==> src/rtl/multi_cycle_ctrl.sv <==
// multi_cycle_ctrl: multi-cycle control unit for the MIPS-subset CPU.
// Sequences each instruction through IF/ID/EXE/MEM/WB and decodes the
// datapath controls combinationally from the current state and opcode.
// PCWre fires in exactly one cycle per instruction (its last cycle).
//
// Optional build macro: MULTI_CYCLE_CTRL_JAL_EN
//   defined   -> opcode 111010 executes as JAL ($31 <= PC+4, PC <= jump target)
//   undefined -> opcode 111010 is unknown and runs as a 2-cycle NOP
//
// state | meaning
// ------+-------------------------------------------------------------
// IF    | fetch: load IR from instruction memory
// ID    | decode; J / JAL / NOP finish here, HALT parks
// EXE   | ALU operation; BEQ / BNE finish here
// MEM   | data memory access, held MEM_WAIT+1 cycles; SW finishes here
// WB    | register file write-back, PC update
// HALT  | stopped until reset
module multi_cycle_ctrl #(
    parameter int unsigned MEM_WAIT = 0
) (
    input  logic       CLK,
    input  logic       Reset,
    input  logic [5:0] opcode,
    input  logic       zero,
    output logic       PCWre,
    output logic       IRWre,
    output logic       InsMemRW,
    output logic [1:0] PCSrc,
    output logic       ALUSrcB,
    output logic [2:0] ALUOp,
    output logic       ExtSel,
    output logic [1:0] RegDst,
    output logic       RegWre,
    output logic       WrRegDSrc,
    output logic       DBDataSrc,
    output logic       mRD,
    output logic       mWR,
    output logic [2:0] state,
    output logic       halted
);

    typedef enum logic [2:0] {
        ST_IF   = 3'b000,
        ST_ID   = 3'b001,
        ST_EXE  = 3'b010,
        ST_MEM  = 3'b011,
        ST_WB   = 3'b100,
        ST_HALT = 3'b111
    } state_e;

    localparam logic [5:0] OP_ADD  = 6'b000000;
    localparam logic [5:0] OP_SUB  = 6'b000001;
    localparam logic [5:0] OP_ADDI = 6'b000010;
    localparam logic [5:0] OP_OR   = 6'b010000;
    localparam logic [5:0] OP_AND  = 6'b010001;
    localparam logic [5:0] OP_SW   = 6'b110000;
    localparam logic [5:0] OP_LW   = 6'b110001;
    localparam logic [5:0] OP_BEQ  = 6'b110100;
    localparam logic [5:0] OP_BNE  = 6'b110101;
    localparam logic [5:0] OP_J    = 6'b111000;
    localparam logic [5:0] OP_HALT = 6'b111111;
    localparam logic [5:0] OP_JAL  = 6'b111010;

    localparam logic [2:0] ALU_ADD = 3'b000;
    localparam logic [2:0] ALU_SUB = 3'b001;
    localparam logic [2:0] ALU_OR  = 3'b011;
    localparam logic [2:0] ALU_AND = 3'b100;

    localparam logic [3:0] WAIT_LAST = 4'(MEM_WAIT);

    state_e     state_q, state_d;
    logic [3:0] wcnt_q, wcnt_d;

    logic is_rtype, is_addi, is_lw, is_sw, is_beq, is_bne, is_j, is_halt;
    logic is_jal, is_known;
    logic [2:0] alu_op_dec;
    logic       alu_srcb_dec;

    // Enables before the reset gate; reset must never let a write through.
    logic pc_wre_raw, ir_wre_raw, reg_wre_raw, m_wr_raw;

    assign is_rtype = (opcode == OP_ADD) || (opcode == OP_SUB) ||
                      (opcode == OP_OR)  || (opcode == OP_AND);
    assign is_addi  = (opcode == OP_ADDI);
    assign is_lw    = (opcode == OP_LW);
    assign is_sw    = (opcode == OP_SW);
    assign is_beq   = (opcode == OP_BEQ);
    assign is_bne   = (opcode == OP_BNE);
    assign is_j     = (opcode == OP_J);
    assign is_halt  = (opcode == OP_HALT);

`ifdef MULTI_CYCLE_CTRL_JAL_EN
    assign is_jal   = (opcode == OP_JAL);
`else
    assign is_jal   = 1'b0;
`endif

    assign is_known = is_rtype || is_addi || is_lw || is_sw || is_beq ||
                      is_bne || is_j || is_halt || is_jal;

    // ALU operation and B-operand select per opcode; held from EXE to WB.
    always_comb begin
        alu_op_dec   = ALU_ADD;
        alu_srcb_dec = 1'b0;
        case (opcode)
            OP_SUB:              alu_op_dec = ALU_SUB;
            OP_OR:               alu_op_dec = ALU_OR;
            OP_AND:              alu_op_dec = ALU_AND;
            OP_BEQ, OP_BNE:      alu_op_dec = ALU_SUB;
            OP_ADDI, OP_LW, OP_SW: alu_srcb_dec = 1'b1;
            default: begin
                alu_op_dec   = ALU_ADD;
                alu_srcb_dec = 1'b0;
            end
        endcase
    end

    // State register and MEM wait counter.
    always_ff @(posedge CLK or negedge Reset) begin
        if (!Reset) begin
            state_q <= ST_IF;
            wcnt_q  <= 4'd0;
        end else begin
            state_q <= state_d;
            wcnt_q  <= wcnt_d;
        end
    end

    // Next-state and control decode from state + opcode (+ zero in EXE).
    always_comb begin
        state_d     = state_q;
        wcnt_d      = wcnt_q;
        pc_wre_raw  = 1'b0;
        ir_wre_raw  = 1'b0;
        reg_wre_raw = 1'b0;
        m_wr_raw    = 1'b0;
        InsMemRW    = 1'b0;
        PCSrc       = 2'b00;
        ALUSrcB     = 1'b0;
        ALUOp       = ALU_ADD;
        ExtSel      = 1'b1;
        RegDst      = 2'b10;
        WrRegDSrc   = 1'b1;
        DBDataSrc   = 1'b0;
        mRD         = 1'b0;
        halted      = 1'b0;

        case (state_q)
            ST_IF: begin
                ir_wre_raw = 1'b1;
                InsMemRW   = 1'b1;
                state_d    = ST_ID;
            end

            ST_ID: begin
                if (is_j) begin
                    pc_wre_raw = 1'b1;
                    PCSrc      = 2'b11;
                    state_d    = ST_IF;
                end else if (is_jal) begin
                    reg_wre_raw = 1'b1;
                    RegDst      = 2'b00;
                    WrRegDSrc   = 1'b0;
                    pc_wre_raw  = 1'b1;
                    PCSrc       = 2'b11;
                    state_d     = ST_IF;
                end else if (is_halt) begin
                    state_d = ST_HALT;
                end else if (!is_known) begin
                    pc_wre_raw = 1'b1;
                    state_d    = ST_IF;
                end else begin
                    state_d = ST_EXE;
                end
            end

            ST_EXE: begin
                ALUOp   = alu_op_dec;
                ALUSrcB = alu_srcb_dec;
                if (is_beq || is_bne) begin
                    pc_wre_raw = 1'b1;
                    PCSrc      = ((is_beq && zero) || (is_bne && !zero)) ? 2'b01 : 2'b00;
                    state_d    = ST_IF;
                end else if (is_lw || is_sw) begin
                    state_d = ST_MEM;
                end else begin
                    state_d = ST_WB;
                end
            end

            ST_MEM: begin
                ALUOp    = alu_op_dec;
                ALUSrcB  = alu_srcb_dec;
                mRD      = is_lw;
                m_wr_raw = is_sw;
                if (wcnt_q == WAIT_LAST) begin
                    wcnt_d = 4'd0;
                    if (is_sw) begin
                        pc_wre_raw = 1'b1;
                        state_d    = ST_IF;
                    end else begin
                        state_d = ST_WB;
                    end
                end else begin
                    wcnt_d = wcnt_q + 4'd1;
                end
            end

            ST_WB: begin
                ALUOp       = alu_op_dec;
                ALUSrcB     = alu_srcb_dec;
                reg_wre_raw = 1'b1;
                pc_wre_raw  = 1'b1;
                RegDst      = (is_addi || is_lw) ? 2'b01 : 2'b10;
                DBDataSrc   = is_lw;
                state_d     = ST_IF;
            end

            ST_HALT: begin
                halted = 1'b1;
            end

            default: begin
                state_d = ST_IF;
                wcnt_d  = 4'd0;
            end
        endcase
    end

    assign PCWre  = pc_wre_raw  & Reset;
    assign IRWre  = ir_wre_raw  & Reset;
    assign RegWre = reg_wre_raw & Reset;
    assign mWR    = m_wr_raw    & Reset;
    assign state  = state_q;

endmodule

==> config.mk <==
export PLATFORM = ihp-sg13g2
export DESIGN_NAME = multi_cycle_ctrl
export DESIGN_NICKNAME = d
export VERILOG_FILES = /design/src/rtl/multi_cycle_ctrl.sv
export SDC_FILE = /design/constraint.sdc
export NUM_CORES = 1
export LEC_CHECK = 0
export BUFFER_PORTS_ARGS = -buffer_cell sg13g2_buf_4
export CAP_MARGIN = 20
export CORE_AREA = 20 20 83 86
export CTS_BUF_LIST = sg13g2_buf_4 sg13g2_buf_8
export DETAILED_ROUTE_END_ITERATION = 8
export DIE_AREA = 0 0 103 106
export PLACE_DENSITY = 0.69
export SETUP_SLACK_MARGIN = 0.05
export SYNTH_ARGS = -nofsm -noshare
export SYNTH_HDL_FRONTEND = slang
export SYNTH_SLANG_ARGS = --single-unit
==> constraint.sdc <==
create_clock -name CLK -period 1.2 [get_ports CLK]
set_clock_uncertainty 0.1 [all_clocks]
set_input_delay 0.06 -clock CLK [delete_from_list [all_inputs] [get_ports CLK]]
set_output_delay 0.06 -clock CLK [all_outputs]
set_load 0.1 [all_outputs]
==> results.md, run 1 <==
- Outcome: complete, no violations
- Via count: between 1000 and 1500
- Num CTS Buffers: 3
- Initial DRT Pass Iterations: 4
- GPL Wtd Cong: 0.555
- Max cap viols: 0
- Power, Total: around 1.3 mW
- Placed cell areas: between 1500 and 2000 µm²
- Slowest CP cell: dfrbpq_2
- Most common cell in the netlist: nor2_1
- Synth area leader: dfrbpq_1
- First-pass GRT wire length: slightly above 6000 µm
- Slew headroom: roughly 91%
- Synth cell count leaders: 14 x nor2_1, 10 x a21oi_1, 9 x nor3_1, 9 x o21ai_1
- Sequential-to-total area share from yosys stat: 24.3%
- Crit-path max cell delay: 230 ps
- Startpoint Class: flop
- Yosys warnings: 1
- Vias in the first global route: 972
- WHS: around 140 ps
- Top area cells in the synthesized netlist: dfrbpq_1 24%, nor2_1 7.2%, a21oi_1 6.4%, nor3_1 5.8%, o21ai_1 5.8%
- DR WL Metal4: 169 µm
- DRT iter0 DRCs: 86
- Crit path max-delay family: simple AND/OR/NAND/NOR gates
- Cell Count, Final, Fillers Out: 170
- Share of cells above drive strength 1: between 40% and 50%
- Routed WL: 3860 µm
- WL Metal2: around 2000 µm
- Die height: 106 µm
- Layout area overhead: 56.1%
- Setup WS post-layout: 24.6 ps
- Critical path class: flop to primary output
- Worst EP arrival: between 1000 and 1500 ps
- Row Count: 16
- H-Tree Depth: 1
- Worst Path Max Fanout: 6
- Post-Syn Area: 1410 µm²
- WP data required: about 1000 ps
- Main synth FF type: dfrbpq_1
- GRT Total Usage: under 10%
- PwrDens: around 570 nW/µm²
- Reg2Reg Setup Slack: approximately 120 ps
- Area fraction of the dominant cell type after synthesis: approximately 24%
- RSZ-0062 raised after global routing: yes
- Cells after Synth: 115
- Post-layout util: between 50% and 60%
- Max rail drop VDD: ~3.4 mV
- Worst min-delay path category: input pin to flop
- Register bit total from synthesis: 7
- # diodes: 0
- GRT Residual Overflow: 0
- TritonCTS clock tree: done
- Pins Over Slew Limit: 0
- Avg Cell Area, Syn: between 10 and 15 µm²
- Fin. Hold Viols: 0
- Initial antenna violation count: 0
- Residual DRC: 0
- Vias per cell: ~6
- Post-route cell area: roughly 2200 µm²
- Cells after DPL: between 100 and 150
- Die area: around 11000 µm²
- Worst-skew pair later-pin latency: ~160 ps
- Routed Antenna Nets: 0
- Max-fanout violation count: 0
- Core region area: 3770 µm²
- Clock slew at reported path FFs: approximately 40 ps
- Place WS: around 130 ps
- Drt wl/cell: roughly 23 µm
- Period minus WS final: ~1200 ps
- Clk Tree Root Cell: buf_4
- FILL cells: 209
- Worst slew pin tran: 221 ps
- Initial Util: a little under two fifths
- Worst setup EP type: primary output
- Die width: 103 µm
- Pleak: between 100 and 150 nW
- Post-synth cell types: 31
- Largest net degree at the start of global routing: 9
- Metal3 routed WL: about 1700 µm
- Buf/Inv on CP: 2
- Setup violators final: 0
- Fin Setup TNS: 0 ps
- # IOs: 30
- Port-buffer cells: 27
- F_max: between 800 and 900 MHz
- TAP cells: 0
- Hpwl dp: 2990 µm
- Fin nets: 180
- Fin crit share: roughly 100%
- Cell Chain, Critical Path: nor2b_2 -> a21o_1 -> nand4_1 -> buf_2 -> nor3_2 -> buf_8
- Clock Sinks: 7
- Bufs on Longest Clock Path: 2
tightest hold or removal path: stages:
cell and delay [ps]:
buf_4 70, nand4_1 60, nor2_1 50, a22oi_1 70
o21ai_1 40
registers in the layout, indices dropped and copies added, names as in the netlist:
signal  count
wcnt_q      4
state       3
cell type report:
type                            count  area, µm²  share of cell area, %
Multi-Input combinational cell     92       1010                   45.7
Timing Repair Buffer               58        740                   33.6
Sequential cell                     7        352                   16.0
Clock buffer                        3       43.5                   1.98
Inverter                            7       39.9                   1.81
Tie cell                            2       14.5                  0.660
Clock inverter                      1       5.44                  0.247
layout by cell type (no fill, tap or decap), types with 5 or more instances in the layout:
cell / n
a21o_1: 5
a21oi_1: 9
buf_1: 23
buf_2: 5
buf_4: 22
buf_8: 10
dfrbpq_2: 5
inv_1: 7
nand2_1: 5
nand3_1: 5
nor2_1: 9
nor2_2: 8
nor3_2: 5
o21ai_1: 9
kinds of logic (layout without fill, tap and decap cells):
kind of cell              after synthesis  in the layout  synth area share, %
AOI/OAI and AO/OA                      26             26                 18.5
DFF                                     7              7                 24.3
other                                   1              2                0.515
muxes                                   1              1                 1.29
buffers and inverters                  15             69                 11.5
and+or+nand+nor                        64             64                 42.9
xor gates and xnor gates                1              1                 1.03
path summary, 6_finish.rpt:
path / from / endpoint / depth (start not counted)
max in group asynchronous: Reset / wcnt_q[0] / 3
min reg2reg: wcnt_q[3] / wcnt_q[3] / 1
max reg2reg: state[1] / wcnt_q[1] / 6
min in group asynchronous: Reset / state[1] / 2
min: opcode[2] / state[2] / 5
max: state[1] / ALUOp[1] / 6
timing repair:
item	in CTS	in global routing
setup endpoints to repair	7	12
gates cloned	0	0
resized for setup	12	11
hold endpoints to repair	3	0
setup buffers	6	10
pin swaps	4	8
hold buffers	1	0
metal layers:
layer | vias to the layer above | part of all wire (%) | global-route usage, %
Metal5 | - | 0 | 0
Metal1 | 516 | - | -
Metal3 | 36 | 43 | 7.37
Metal2 | 460 | 52 | 13.5
Metal4 | 0 | 4.4 | 0.276
report_power, final:
group | internal (mW) | switching [mW]
registers | 0.359 | 0.0298
logic | 0.250 | 0.470
clock network | 0.0938 | 0.0583
Power figures use the tool's default switching activity.
==> inputs of run 2 (changes only) <==
--- a/config.mk
+++ b/config.mk
@@ -14,3 +14,5 @@
 export PLACE_DENSITY = 0.69
+export REMOVE_ABC_BUFFERS = 1
 export SETUP_SLACK_MARGIN = 0.05
+export SLEW_MARGIN = 20
 export SYNTH_ARGS = -nofsm -noshare
==> constraint.sdc (replaced) <==
create_clock -name CLK -period 1.2 [get_ports CLK]
set_clock_uncertainty 0.1 [all_clocks]
set_input_delay 0.12 -clock CLK [delete_from_list [all_inputs] [get_ports CLK]]
set_output_delay 0.12 -clock CLK [all_outputs]
set_load 0.1 [all_outputs]
==> run 2 against run 1 <==
  * The flow now finishes with violations (negative setup slack)
  * Design area is 0.49% higher
  * Largest power group unchanged
  * Die area did not move
  * Non-clock buffer count shrank 1
  * Critical path type unchanged
  * First-iteration DRC count increased by 47%
  * Clock power about the same
  * Wire length rose by 3.5%
  * Via count rose by 1.4%
==> results.md, run 2 (synthesis results as in run 1) <==
- Fin crit share: 106%
- Setup violators final: 7
- RSZ-0062 raised after global routing: yes
- Outcome: complete, but fails checks
- Max-fanout violation count: 0
- Post-route cell area: between 2000 and 2500 µm²
- Hold buffers post-CTS: 0
- Reg2Reg Setup Slack: approximately 80 ps
- TAP cells: 0
- Core region area: 3770 µm²
- Worst EP arrival: 1050 ps
- Pins Over Slew Limit: 0
- GPL Wtd Cong: between 0.5 and 0.6
- Vias per cell: just over 6
- Row Count: 16
- Routed WL: ~4000 µm
- Bufs on Longest Clock Path: 2
- Fin nets: 179
- Slew headroom: between 90% and 100%
- Clock slew at reported path FFs: 40 ps
- Max cap viols: 0
- R2R cell count: 6
- Layout area overhead: 56.9%
- Clk Tree Root Cell: buf_4
- Largest register FFs: 4
- Pleak: about 110 nW
- PwrDens: 575 nW/µm²
- Max rail drop VDD: between 3 and 4 mV
- Die area: around 11000 µm²
- Worst slew pin tran: slightly above 200 ps
- Hold Crit Start: opcode[3]
- Reg with most FFs: wcnt_q
- Die width: 103 µm
- Via count: 1026
- Most frequent cells in the layout: 22 x buf_1, 19 x buf_4, 14 x buf_8
- Placed cell areas: 1800 µm²
- Worst r2r dst: wcnt_q[3]
- Period minus WS final: 1270 ps
- Worst min-delay path category: input pin to flop
- TritonCTS clock tree: done
- FF-to-FF Start: state[2]
- First-pass GRT wire length: slightly above 6000 µm
- # diodes: 0
- # IOs: 30
- Failing checks: negative setup slack
- Vias in the first global route: 997
- Hpwl dp: around 3000 µm
- Startpoint Class: flop
- H-Tree Depth: 1
- Commonest non-fill, non-tap cell in the layout: buf_1
- Initial Util: between 30% and 40%
- Largest net degree at the start of global routing: 9
- Critical path class: flop to primary output
- Residual DRC: 0
- Worst Path Max Fanout: 6
- Hold Path End: state[0]
- Drt wl/cell: approximately 24 µm
- Fin. Hold Viols: 0
- Initial DRT Pass Iterations: 4
- Place WS: 16.8 ps
- Initial antenna violation count: 0
- GRT Total Usage: slightly above 5%
- Setup WS post-layout: -72.0 ps
- Worst setup EP type: primary output
- Share of cells above drive strength 1: approximately two fifths
- Worst Hold Path Cells: 5
- WP data required: roughly 1000 ps
- DRT iter0 DRCs: around 130
- GRT Residual Overflow: 0
- Cells after DPL: ~150
- Cell Count, Final, Fillers Out: 169
- Die height: around 110 µm
- F_max: slightly below 800 MHz
- Worst-skew pair later-pin latency: roughly 160 ps
- Num CTS Buffers: 3
- Port-buffer cells: 27
- Routed Antenna Nets: 0
- Clock Sinks: 7
[run 2: cell type report]
cell class                 instances  area (µm²)
clock inverter                     1        5.44
inverter                           7        39.9
multi-input combinational         92         989
sequential                         7         352
fill                             224        1560
timing repair buffer              57         767
tie                                2        14.5
clock buffer                       3        43.5
[run 2: critical path, cell delays in order, from the launching register on]
cell,delay [ps]
dfrbpq_2,220
buf_2,90
nor2b_2,50
a21o_1,80
nand4_1,90
buf_2,120
nor3_2,100
buf_8,140
[run 2: how the worst max path moves through the flow]
stage | from | slack (ps) | to | depth (start not counted)
3_5_place_dp | state[1] | 20 | ALUOp[1] | 5
3_3_place_gp | state[1] | 40 | PCWre | 5
4_1_cts | state[2] | -30 | ALUOp[2] | 6
2_1_floorplan | state[0] | -1280 | mWR | 2
6_report | state[2] | -70 | ALUOp[1] | 7
5_1_grt | state[2] | -120 | ALUOp[1] | 7
[run 2: per-layer routing]
metal	vias up	routed length [µm]	track usage, %
Metal3	49	1730	7.31
Metal2	463	1980	13.8
Metal1	514	-	-
Metal4	0	286	0.506
Metal5	-	0	0
[run 2: stage by stage]
step,hold slack (ps),utilization [%],setup TNS (ps),total power [mW]
floorplan,117,-,-12570,0.802
global placement,220,47.7,0,0.984
detailed placement,226,47.7,0,0.988
CTS,208,55.5,-84.2,1.23
global route,244,58.6,-519,1.32
finish,212,58.6,-158,1.27
[run 2: repair_timing]
| item | 4_1_cts | 5_1_grt |
|---|---|---|
| setup buffers | 8 | 6 |
| pin swaps | 8 | 3 |
| setup endpoints to repair | 15 | 15 |
| gates resized for setup | 30 | 15 |
| hold endpoints to repair | 0 | 0 |
[run 2: power by group]
part           switching (mW)  total (mW)  internal [mW]
Clock                  0.0595       0.153         0.0938
Sequential             0.0278       0.387          0.359
Combinational           0.475       0.731          0.256
==> inputs of run 3 (changes only) <==
Settings changed: SKIP_LAST_GASP set to 1.
Clock period 1.2 ns to 1.6 ns, I/O delays scaled along.
==> run 3 against run 2 <==
  * The flow now finishes without violations
  * Worst hold slack improved by 25 ps
  * Critical endpoint is now PCWre
  * Die area unchanged
  * Sequential share of layout area up 3.1 points
  * Non-clock buffer count is 21 lower
  * Design area decreased by 19%
  * Largest cell class unchanged
  * Critical path type unchanged
  * Final cell count shrank 12%
  * Critical path depth decreased by 2
==> results.md, run 3 (synthesis results as in run 1) <==
- Outcome: complete, no violations
- Clk Tree Root Cell: buf_4
- RSZ-0062 raised after global routing: no
- Buf/Inv on CP: 1
- # IOs: 30
- H-Tree Depth: 1
- F_max: between 600 and 700 MHz
- Clock Sinks: 7
- Cell Count, Final, Fillers Out: 148
- Layout area overhead: 27.8%
- Pleak: approximately 140 nW
- Hold buffers post-CTS: 0
- Worst EP arrival: 1190 ps
- Slew headroom: between 80% and 90%
- Initial antenna violation count: 0
- Initial Util: between 30% and 40%
- Slowest CP cell: dfrbpq_1
- WP data required: approximately 1300 ps
- CTS resizes: 0
- Via count: roughly 910
- Worst slew pin tran: approximately 270 ps
- Cell Chain, Critical Path: nor4_2 -> nor2b_1 -> a221oi_1 -> a21oi_1 -> buf_4
- Largest register FFs: 4
- TritonCTS clock tree: done
- Worst-skew pair later-pin latency: between 150 and 200 ps
- Period minus WS final: 1450 ps
- Critical path class: flop to primary output
- Share of cells above drive strength 1: 24.3%
- Reg with most FFs: wcnt_q
- Die area: roughly 11000 µm²
- Initial DRT Pass Iterations: 4
- Vias per cell: ~6.1
- Worst min-delay path category: input pin to flop
- Largest net degree at the start of global routing: 9
- Core region area: 3770 µm²
- Placed cell areas: about 1800 µm²
- DRT iter0 DRCs: 85
- WHS: about 240 ps
- Post-CTS Setup Inserts: 0
- Fin. Hold Viols: 0
- Cells after DPL: between 100 and 150
- Worst Hold Path Cells: 4
- Pins Over Slew Limit: 0
- GPL Wtd Cong: just under 0.6
- Max cap viols: 0
- Vias in the first global route: about 860
- Worst Path Max Fanout: 8
- Power, Total: around 0.84 mW
- Die height: 106 µm
- Place WS: around 350 ps
- Max-fanout violation count: 0
- Setup violators final: 0
- TAP cells: 0
- Drt wl/cell: ~23 µm
- Die width: just over 100 µm
- Crit-path max cell delay: between 200 and 300 ps
- Clock slew at reported path FFs: ~30 ps
- Post-layout util: a little under half
- Post-route cell area: between 1500 and 2000 µm²
- Num CTS Buffers: 3
- Worst path depth: 5
- R2R cell count: 5
- Worst setup EP type: primary output
- GRT Residual Overflow: 0
- Startpoint Class: flop
- # diodes: 0
- GRT Total Usage: under 10%
- First-pass GRT wire length: ~5400 µm
- Row Count: 16
- Routed WL: around 3400 µm
- PwrDens: approximately 470 nW/µm²
- Most frequent cells in the layout: 30 x buf_4, 14 x nor2_1, 10 x a21oi_1, 9 x nor3_1, 9 x o21ai_1
- Residual DRC: 0
- FILL cells: around 230
- Commonest non-fill, non-tap cell in the layout: buf_4
- Max rail drop VDD: 1.97 mV
- Port-buffer cells: 27
- Setup WS post-layout: ~150 ps
- Crit path max-delay family: simple AND/OR/NAND/NOR gates
- Bufs on Longest Clock Path: 2
- Fin nets: 158
- Fin crit share: 90.6%
- Fin Setup TNS: 0 ps
- Routed Antenna Nets: 0
- Hpwl dp: ~2900 µm
-- run 3: changes by cell type in the layout (fill, tap and decap cells not counted), sizes merged --
| cell | change |
|---|---|
| buf | -21 |
-- run 3: report_power, final --
| group | internal (mW) | total [mW] | switching [mW] |
|---|---|---|---|
| Sequential | 0.265 | 0.288 | 0.0233 |
| Combinational | 0.126 | 0.444 | 0.318 |
| Clock | 0.0703 | 0.113 | 0.0424 |
-- run 3: worst reg2reg max path, stage by stage (launching register included) --
cell,delay [ps]
dfrbpq_1,250
buf_1,180
a21oi_1,120
nor2_1,130
nor2b_1,140
o21ai_1,60
-- run 3: final cells by class --
| type | count | area [µm²] | area share, % |
|---|---|---|---|
| Clock inverter | 1 | 5.44 | 0.302 |
| Multi-Input combinational cell | 92 | 898 | 49.8 |
| Sequential cell | 7 | 343 | 19.0 |
| Tie cell | 2 | 14.5 | 0.806 |
| Clock buffer | 3 | 43.5 | 2.42 |
| Timing Repair Buffer | 36 | 459 | 25.5 |
| Inverter | 7 | 38.1 | 2.11 |
-- run 3: path summary, 6_finish.rpt --
path,end,start,slack (ps)
max,PCWre,wcnt_q[0],150
min,state[1],opcode[3],240
max reg2reg,wcnt_q[1],state[2],510
min reg2reg,wcnt_q[3],wcnt_q[3],240
max in group asynchronous,state[2],Reset,1050
min in group asynchronous,wcnt_q[1],Reset,330
-- run 3: metal layers --
layer | vias to the layer above | wire (µm) | global-route usage [%]
Metal2 | 410 | 1750 | 12.0
Metal4 | 0 | 97 | 0
Metal1 | 472 | - | -
Metal5 | - | 0 | 0
Metal3 | 23 | 1600 | 6.85
